--- src/rtl/lsu_pkg.sv ---
// Shared encodings for the load/store unit: pipeline stage, instruction classes,
// load/store size codes and FSM states.
package lsu_pkg;

  localparam logic [2:0] LSU_STAGE = 3'd4;

  localparam logic [4:0] RTYPE  = 5'd0;
  localparam logic [4:0] ITYPE  = 5'd1;
  localparam logic [4:0] STYPE  = 5'd2;
  localparam logic [4:0] LTYPE  = 5'd3;
  localparam logic [4:0] BTYPE  = 5'd4;
  localparam logic [4:0] UTYPE  = 5'd5;
  localparam logic [4:0] JRTYPE = 5'd6;

  localparam logic [2:0] F3_B  = 3'b000;
  localparam logic [2:0] F3_H  = 3'b001;
  localparam logic [2:0] F3_W  = 3'b010;
  localparam logic [2:0] F3_BU = 3'b100;
  localparam logic [2:0] F3_HU = 3'b101;

  typedef enum logic [1:0] {StIdle, StReq, StWait, StDone} lsu_state_e;

  // Legal size code with natural alignment; unsigned sizes exist only for loads.
  function automatic logic access_ok(input logic [2:0] funct3, input logic [1:0] off,
                                     input logic is_store);
    case (funct3)
      F3_B:    return 1'b1;
      F3_BU:   return !is_store;
      F3_H:    return !off[0];
      F3_HU:   return !is_store && !off[0];
      F3_W:    return off == 2'b00;
      default: return 1'b0;
    endcase
  endfunction

endpackage

--- src/rtl/lsu_extract.sv ---
// Load lane selection and sign/zero extension of a returned memory word.
module lsu_extract
  import lsu_pkg::*;
(
  input  logic [31:0] rdata_i,
  input  logic [1:0]  offset_i,
  input  logic [2:0]  funct3_i,
  output logic [31:0] data_o
);

  logic [7:0]  byte_v;
  logic [15:0] half_v;

  always_comb begin
    unique case (offset_i)
      2'd0: byte_v = rdata_i[7:0];
      2'd1: byte_v = rdata_i[15:8];
      2'd2: byte_v = rdata_i[23:16];
      2'd3: byte_v = rdata_i[31:24];
    endcase
    half_v = offset_i[1] ? rdata_i[31:16] : rdata_i[15:0];

    case (funct3_i)
      F3_B:    data_o = {{24{byte_v[7]}}, byte_v};
      F3_H:    data_o = {{16{half_v[15]}}, half_v};
      F3_BU:   data_o = {24'd0, byte_v};
      F3_HU:   data_o = {16'd0, half_v};
      default: data_o = rdata_i;
    endcase
  end

endmodule

--- src/rtl/lsu.sv ---
// Load/store unit: issues one memory access per stage-4 entry, with alignment
// checking, byte-lane steering, ack timeout and writeback.
module lsu
  import lsu_pkg::*;
#(
  parameter int unsigned TIMEOUT = 15
) (
  input  logic        clk,
  input  logic        reset,
  input  logic [2:0]  stage_i,
  input  logic [4:0]  itype_i,
  input  logic [31:0] ir_i,
  input  logic [31:0] addr_i,
  input  logic [31:0] wdata_i,
  output logic        mem_req_o,
  output logic        mem_we_o,
  output logic [31:0] mem_addr_o,
  output logic [3:0]  mem_be_o,
  output logic [31:0] mem_wdata_o,
  input  logic        mem_ack_i,
  input  logic [31:0] mem_rdata_i,
  output logic [31:0] wb_data_o,
  output logic        wb_valid_o,
  output logic        busy_o,
  output logic        fault_o
);

  localparam int unsigned CntW = $clog2(TIMEOUT + 1);
  localparam logic [CntW-1:0] CntLast = CntW'(TIMEOUT - 1);

  lsu_state_e state_q, state_d;
  logic            stage_q;
  logic            we_q, we_d;
  logic [31:0]     addr_q, addr_d;
  logic [31:0]     wdata_q, wdata_d;
  logic [2:0]      f3_q, f3_d;
  logic [31:0]     rdata_q, rdata_d;
  logic [CntW-1:0] cnt_q, cnt_d;
  logic            mem_req_q, mem_req_d;
  logic            mem_we_q, mem_we_d;
  logic [31:0]     mem_addr_q, mem_addr_d;
  logic [3:0]      mem_be_q, mem_be_d;
  logic [31:0]     mem_wdata_q, mem_wdata_d;
  logic [31:0]     wb_data_q, wb_data_d;
  logic            wb_valid_q, wb_valid_d;
  logic            fault_q, fault_d;

  logic        stage_hit;
  logic        is_mem;
  logic        is_store;
  logic [2:0]  funct3;
  logic [3:0]  be_calc;
  logic [31:0] st_data;
  logic [31:0] ld_data;

  logic unused_ir;
  assign unused_ir = ^{ir_i[31:15], ir_i[11:0]};

  assign funct3    = ir_i[14:12];
  assign is_store  = (itype_i == STYPE);
  assign is_mem    = is_store || (itype_i == LTYPE);
  // Act only on the first cycle of a stage match, not while it is held.
  assign stage_hit = (stage_i == LSU_STAGE) && !stage_q;

  lsu_extract u_extract (
    .rdata_i  (rdata_q),
    .offset_i (addr_q[1:0]),
    .funct3_i (f3_q),
    .data_o   (ld_data)
  );

  always_comb begin
    case (f3_q[1:0])
      2'b00: begin
        be_calc = 4'b0001 << addr_q[1:0];
        st_data = {4{wdata_q[7:0]}};
      end
      2'b01: begin
        be_calc = 4'b0011 << addr_q[1:0];
        st_data = {2{wdata_q[15:0]}};
      end
      default: begin
        be_calc = 4'b1111;
        st_data = wdata_q;
      end
    endcase
  end

  always_comb begin
    state_d     = state_q;
    we_d        = we_q;
    addr_d      = addr_q;
    wdata_d     = wdata_q;
    f3_d        = f3_q;
    rdata_d     = rdata_q;
    cnt_d       = cnt_q;
    mem_req_d   = mem_req_q;
    mem_we_d    = mem_we_q;
    mem_addr_d  = mem_addr_q;
    mem_be_d    = mem_be_q;
    mem_wdata_d = mem_wdata_q;
    wb_data_d   = wb_data_q;
    wb_valid_d  = 1'b0;
    fault_d     = 1'b0;

    unique case (state_q)
      StIdle: begin
        if (stage_hit) begin
          if (!is_mem) begin
            wb_data_d  = addr_i;
            wb_valid_d = 1'b1;
          end else if (access_ok(funct3, addr_i[1:0], is_store)) begin
            we_d    = is_store;
            addr_d  = addr_i;
            wdata_d = wdata_i;
            f3_d    = funct3;
            state_d = StReq;
          end else begin
            fault_d = 1'b1;
          end
        end
      end
      StReq: begin
        mem_req_d   = 1'b1;
        mem_we_d    = we_q;
        mem_addr_d  = {addr_q[31:2], 2'b00};
        mem_be_d    = be_calc;
        mem_wdata_d = st_data;
        cnt_d       = '0;
        state_d     = StWait;
      end
      StWait: begin
        if (mem_ack_i || cnt_q == CntLast) begin
          mem_req_d   = 1'b0;
          mem_we_d    = 1'b0;
          mem_addr_d  = '0;
          mem_be_d    = '0;
          mem_wdata_d = '0;
          if (mem_ack_i) begin
            rdata_d = mem_rdata_i;
            state_d = StDone;
          end else begin
            fault_d = 1'b1;
            state_d = StIdle;
          end
        end else begin
          cnt_d = cnt_q + 1'b1;
        end
      end
      StDone: begin
        wb_valid_d = 1'b1;
        if (!we_q) wb_data_d = ld_data;
        state_d = StIdle;
      end
      default: state_d = StIdle;
    endcase
  end

  always_ff @(posedge clk or posedge reset) begin
    if (reset) begin
      state_q     <= StIdle;
      stage_q     <= 1'b0;
      we_q        <= 1'b0;
      addr_q      <= '0;
      wdata_q     <= '0;
      f3_q        <= '0;
      rdata_q     <= '0;
      cnt_q       <= '0;
      mem_req_q   <= 1'b0;
      mem_we_q    <= 1'b0;
      mem_addr_q  <= '0;
      mem_be_q    <= '0;
      mem_wdata_q <= '0;
      wb_data_q   <= '0;
      wb_valid_q  <= 1'b0;
      fault_q     <= 1'b0;
    end else begin
      state_q     <= state_d;
      stage_q     <= (stage_i == LSU_STAGE);
      we_q        <= we_d;
      addr_q      <= addr_d;
      wdata_q     <= wdata_d;
      f3_q        <= f3_d;
      rdata_q     <= rdata_d;
      cnt_q       <= cnt_d;
      mem_req_q   <= mem_req_d;
      mem_we_q    <= mem_we_d;
      mem_addr_q  <= mem_addr_d;
      mem_be_q    <= mem_be_d;
      mem_wdata_q <= mem_wdata_d;
      wb_data_q   <= wb_data_d;
      wb_valid_q  <= wb_valid_d;
      fault_q     <= fault_d;
    end
  end

  assign mem_req_o   = mem_req_q;
  assign mem_we_o    = mem_we_q;
  assign mem_addr_o  = mem_addr_q;
  assign mem_be_o    = mem_be_q;
  assign mem_wdata_o = mem_wdata_q;
  assign wb_data_o   = wb_data_q;
  assign wb_valid_o  = wb_valid_q;
  assign fault_o     = fault_q;
  assign busy_o      = (state_q == StReq) || (state_q == StWait);

endmodule

--- config.mk ---
export PLATFORM = ihp-sg13g2
export DESIGN_NAME = lsu
export DESIGN_NICKNAME = d
export VERILOG_FILES = /design/src/rtl/lsu_pkg.sv /design/src/rtl/lsu_extract.sv /design/src/rtl/lsu.sv
export SDC_FILE = /design/constraint.sdc
export NUM_CORES = 1
export LEC_CHECK = 0
export CAP_MARGIN = 20
export CORE_ASPECT_RATIO = 0.7
export CORE_MARGIN = 24
export CORE_UTILIZATION = 30
export CTS_CLUSTER_SIZE = 8
export DETAILED_ROUTE_END_ITERATION = 8
export DONT_BUFFER_PORTS = 1
export GPL_TIMING_DRIVEN = 0
export SLEW_MARGIN = 10
export SYNTH_ARGS = -nofsm -noshare
export SYNTH_HDL_FRONTEND = slang
export SYNTH_SLANG_ARGS = --single-unit
--- constraint.sdc ---
create_clock -name clk -period 5.6 [get_ports clk]
set_clock_uncertainty 0.1 [all_clocks]
set_input_delay 1.12 -clock clk [delete_from_list [all_inputs] [get_ports clk]]
set_output_delay 1.12 -clock clk [all_outputs]
set_load 0.02 [all_outputs]
==> impl_metrics.yaml, run 1 <==
cells_and_area:
  drive_above_1_share_pct: 7.510
  mostFrequentLayoutCells: "dfrbpq_1, buf_1, mux2_1"
  fillers: 3502
  layout_commonest_cell: "dfrbpq_1"
  stdcell_count: 972
  antenna_cells: 0
  syn_to_final_growth_pct: 12.78
  finalNetCount: 1110
placement:
  place_inst: 937
  dp_hpwl_um: 39760
  portBuffers: 0
  globalplace.congestion: 0.5305
worst_setup_path:
  path_class: "in -> reg"
  cp.arrival_ps: 2960
  cp_max_fo: 8
  cp-start-kind: "input port"
  r2r_start: "state_q[0]"
  required_ps: 5630
  worst-path-buf-inv: 6
  worstReg2RegEnd: "addr_q[24]"
  timing.reg2reg.setup_slack_ps: 3310
  worstPathCellList: "inv_1 > nor4_2 > nand2_2 > nor2_2 > buf_8 > buf_16 > buf_1 > buf_16 > buf_1 > mux2_1"
  slowest_stage: "nor4_2"
  cpPeakStageDelay_ps: 350
  reg2reg_depth: 12
  worstSetupEndpointType: "flip-flop"
  critical_path.top_delay_family: "buffers and inverters"
timing:
  rsz0062_at_grt: "false"
  setup_violations: 0
  worst_pin_slew_ps: 416.6
  whs_ps: 213.1
  maxSlewHeadroom_pct: 83.39
  finalCritPeriodShare_pct: 52.30
  drv_fanout: 0
  hold_violations: 0
  min_period_ps: 2929
  slew_viol_final: 0
  max_freq_ghz: 0.3414
floorplan:
  initial_core_util_pct: 30.78
  die_w_um: 335.8
  num_io_pins: 244
  rows: 52
  core_mm2: 0.05651
  dieHeight_um: 249.5
  design.die.area_mm2: 0.08378
  tapCellCount: 0
synthesis:
  muxShareOfSynthArea_pct: 11.70
  yosys.area.top_type: "dfrbpq_1"
  synthXorXnorAreaFrac_pct: 0
  synthDominantCellAreaShare_pct: 58.86
  synth.area.top_cells: "dfrbpq_1, mux2_1, o21ai_1"
  seq_area_frac_synth_pct: 58.86
  yosys.area_share.simple_pct: 10.15
  ys_types: 33
  ys_warn_count: 1
  avgSynthCellArea_um2: 20.61
  ys_seq_elements: 209
  syn_inst: 844
  synth_comb_area_leader: "compound AO/OA/AOI/OAI gates"
  synth_area_mm2: 0.01740
  synth-compound-area-share_pct: 13.92
cts:
  hold_buffers: 0
  numCtsBuffers: 32
  insertion_delay_ps: 250
  cts_sinks: 209
  cts_tree: "done"
  postCtsSetupBuffers: 0
  clk_transition_reported_paths_ps: 30
  cts_root_buffer: "buf_16"
  cts_buffer_depth: 3
  htreeDepth: 2
  cts_resized: 0
routing:
  wl_metal3_um: 22430
  routed-via-count: 6873
  drtAntennaViolNets: 0
  drcViolationCount: 0
  wl_metal4_um: 1053
  drt-metal2-wl_um: 23950
  drt-initial-drc-count: 453
  routedWlPerCell_um: 48.84
  drtPass1Iterations: 5
  wl_um: 47480
  vias_per_cell: 7.071
global_route:
  first_global_vias: 7366
  grt_max_degree: 9
  grt_util_all_layers_pct: 7.274
  grt_pass1_wl_um: 65820
  grt.overflow.total: 0
  grt_antenna_before_repair: 0
worst_hold_path:
  holdPathEnd: "addr_q[11]"
  hp-class: "reg -> reg"
  min_from: "addr_q[11]"
  min_path_cells: 1
pwr:
  powerDensity_mw_per_mm2: 238.8
  leakagePower_nw: 2439
  peakVddDrop_mv: 1.891
job:
  drv_cap: 0
run_status:
  status: "complete, no violations"
## how the worst max path moves through the flow
stage	depth (start not counted)	start	end
after detailed placement	10	itype_i[1]	addr_q[24]
final	10	itype_i[1]	addr_q[24]
after global placement	1	reset	mem_addr_o[20]
after floorplan	1	reset	addr_q[0]
after global routing	8	state_q[0]	busy_o
after CTS	8	state_q[0]	busy_o
## synthesized netlist by cell type
| library cell | count |
|---|---|
| nor2_2 | 2 |
| nand3b_1 | 4 |
| buf_2 | 9 |
| nor2_1 | 11 |
| a221oi_1 | 12 |
| or4_1 | 1 |
| mux2_1 | 108 |
| a21o_1 | 54 |
| buf_8 | 8 |
| buf_16 | 3 |
| nand3_1 | 9 |
| o21ai_1 | 100 |
| a21oi_2 | 1 |
| nor3_2 | 1 |
| tielo | 1 |
| nand2_1 | 82 |
| a21oi_1 | 61 |
| mux4_1 | 2 |
| or3_1 | 1 |
| nor4_2 | 1 |
| nand2_2 | 1 |
| nand2b_1 | 10 |
| buf_4 | 13 |
| dfrbpq_1 | 209 |
| nor3_1 | 3 |
| and3_1 | 3 |
| inv_1 | 13 |
| and2_1 | 57 |
| nand4_1 | 3 |
| or2_1 | 1 |
| a22oi_1 | 8 |
| nor2b_1 | 16 |
| buf_1 | 36 |
## cell families (layout without fill, tap and decap cells)
| group | Yosys count | after routing |
|---|---|---|
| AOI/OAI and AO/OA | 236 | 236 |
| and+or+nand+nor | 206 | 206 |
| DFF | 209 | 209 |
| other | 1 | 2 |
| muxes | 110 | 110 |
| buffers and inverters | 82 | 209 |
## state kept, by name (all words and copies together) (netlist names), 4 cells and up
register / count
wb_data_o: 32
mem_wdata_o: 32
cnt_q: 4
rdata_q: 32
mem_addr_o: 30
wdata_q: 32
mem_be_o: 4
addr_q: 32
## worst reg2reg max path: stages, from the launching register on
cell	delay (ps)
dfrbpq_1	180
buf_8	80
buf_1	140
nor3_2	130
and3_1	170
nand2_2	90
nor2_2	100
buf_8	100
buf_16	80
buf_1	330
buf_16	180
buf_1	270
mux2_1	230
## cell type report
cell class	count	area (um2)	area share, %
Clock inverter	1	5.443	0.02774
Inverter	13	70.76	0.3607
Buffer	69	856.4	4.365
Multi-Input combinational cell	552	6223	31.72
Tie cell	2	14.52	0.07399
Clock buffer	34	1542	7.861
Sequential cell	209	10240	52.19
Timing Repair Buffer	92	667.7	3.403
## through the flow
step           power [mW]  TNS (ps)  worst slack [ps]  instance area [um2]  util, %
6_report            4.684         0              2671                19620    34.71
4_1_cts             4.697         0              2680                19620    34.71
3_5_place_dp        3.366         0              2445                18070    31.98
2_1_floorplan       3.089         0             631.4                17400        -
3_3_place_gp        3.337   -153830            -841.4                17400    30.79
5_1_grt             4.837         0              2548                19620    34.71
## where the power goes
| part | internal, mW | total, mW | switching, mW |
|---|---|---|---|
| registers | 2.44 | 2.72 | 0.279 |
| clock network | 0.883 | 1.34 | 0.452 |
| logic | 0.278 | 0.628 | 0.350 |
## routing by layer
metal | vias to the layer above | share of wire [%] | track usage [%]
Metal5 | - | 0.10 | 0
Metal4 | 2 | 2.2 | 0.04609
Metal3 | 152 | 47 | 12.46
Metal2 | 3349 | 50 | 17.03
Metal1 | 3370 | - | -
(Power assumes the default switching activity.)
==> run 2: changes to the inputs <==
==> constraint.sdc (replaced) <==
create_clock -name clk -period 2.4 [get_ports clk]
set_clock_uncertainty 0.1 [all_clocks]
set_input_delay 0.48 -clock clk [delete_from_list [all_inputs] [get_ports clk]]
set_output_delay 0.48 -clock clk [all_outputs]
set_load 0.02 [all_outputs]
==> impl_metrics.yaml, run 2 (synthesis results as in run 1) <==
global_route:
  grt_antenna_before_repair: 0
  grt_util_all_layers_pct: 7.253
  grt.overflow.total: 0
  first_global_vias: 7340
  grt_pass1_wl_um: 65320
  grt_max_degree: 11
cells_and_area:
  antenna_cells: 0
  layout_commonest_cell: "dfrbpq_1"
  syn_to_final_growth_pct: 12.77
  drive_above_1_share_pct: 7.621
  finalNetCount: 1109
  mostFrequentLayoutCells: "dfrbpq_1, buf_1, mux2_1"
  utilization_pct: 34.71
floorplan:
  rows: 52
  die_w_um: 335.8
  core_mm2: 0.05651
  dieHeight_um: 249.5
  design.die.area_mm2: 0.08378
  tapCellCount: 0
  initial_core_util_pct: 30.78
  num_io_pins: 244
timing:
  maxSlewHeadroom_pct: 84.41
  hold_violations: 0
  finalSetupTns_ps: 0
  min_period_ps: 2238
  slew_viol_final: 0
  worst_pin_slew_ps: 390.9
  rsz0062_at_grt: "false"
  drv_fanout: 0
  finalCritPeriodShare_pct: 93.24
  fin_ws_ps: 162.3
  max_freq_ghz: 0.4469
  setup_violations: 0
cts:
  numCtsBuffers: 32
  insertion_delay_ps: 250
  hold_buffers: 0
  cts_buffer_depth: 3
  cts_root_buffer: "buf_16"
  cts_tree: "done"
  clk_transition_reported_paths_ps: 30
  cts_sinks: 209
  htreeDepth: 2
  cts_resized: 0
  postCtsSetupBuffers: 0
routing:
  routedWlPerCell_um: 49.27
  vias_per_cell: 7.124
  drtPass1Iterations: 4
  drt-initial-drc-count: 475
  drt-metal2-wl_um: 23390
  wl_metal3_um: 23140
  drcViolationCount: 0
  routed-via-count: 6917
  wl_um: 47840
  wl_metal4_um: 1216
  top_layer: "Metal5"
  drtAntennaViolNets: 0
job:
  drv_cap: 0
pwr:
  leakagePower_nw: 2446
  powerDensity_mw_per_mm2: 558.4
  peakVddDrop_mv: 12.25
worst_setup_path:
  worstSetupEndpointType: "flip-flop"
  cp.arrival_ps: 2260
  cp_max_fo: 8
  cp-start-kind: "flip-flop"
  required_ps: 2430
  path_class: "reg -> reg"
placement:
  dp_hpwl_um: 40020
  portBuffers: 0
  post-place-ws_ps: -35.89
  globalplace.congestion: 0.5360
run_status:
  status: "complete, no violations"
worst_hold_path:
  hp-class: "reg -> reg"
==> run 2: metal layers <==
metal	up-vias	track usage (%)
Metal1	3375	-
Metal2	3381	16.57
Metal3	157	12.64
Metal4	4	0.1792
Metal5	-	0
==> run 2: final timing paths <==
| kind | start | end | slack (ps) | cells after the start |
|---|---|---|---|---|
| setup / recovery | state_q[0] | addr_q[21] | 160 | 12 |
| hold / removal | addr_q[30] | addr_q[30] | 210 | 1 |
| setup reg to reg | state_q[0] | addr_q[21] | 160 | 12 |
| hold reg to reg | addr_q[30] | addr_q[30] | 210 | 1 |
| max in group asynchronous | reset | addr_q[14] | 1000 | 5 |
| min in group asynchronous | reset | mem_addr_o[7] | 490 | 2 |
==> run 2: power breakdown <==
group	switching, mW	internal, mW
Combinational	0.816	0.648
Clock	1.07	2.06
Sequential	0.661	5.69
==> run 2: cell type report <==
| cell class | count | area, um2 |
|---|---|---|
| Buffer | 69 | 856.4 |
| Tie cell | 2 | 14.52 |
| Timing Repair Buffer | 91 | 660.4 |
| Clock inverter | 1 | 5.443 |
| Inverter | 13 | 76.20 |
| Sequential cell | 209 | 10240 |
| Clock buffer | 34 | 1542 |
| Multi-Input combinational cell | 552 | 6223 |
| Fill cell | 3483 | 36900 |
==> run 2: worst max-delay path: stages (launching register included) <==
cell and delay, ps:
dfrbpq_1 180, buf_8 80, buf_1 140, nor3_2 130, and3_1 170, nand2_2 80, nor2_2 100, buf_8 110
buf_16 80, buf_1 310, buf_16 170, buf_1 230, mux2_1 220
==> run 2: stage by stage <==
| step | cell area [um2] | hold slack [ps] | std cells | total power [mW] |
|---|---|---|---|---|
| finish | 19620 | 213.1 | 971 | 10.95 |
| global route | 19620 | 193.1 | 971 | 11.30 |
| CTS | 19610 | 195.1 | 970 | 10.96 |
| detailed placement | 18060 | 209.0 | 935 | 7.858 |
| global placement | 17410 | 207.5 | 845 | 7.720 |
| floorplan | 17410 | 196.9 | 845 | 7.160 |
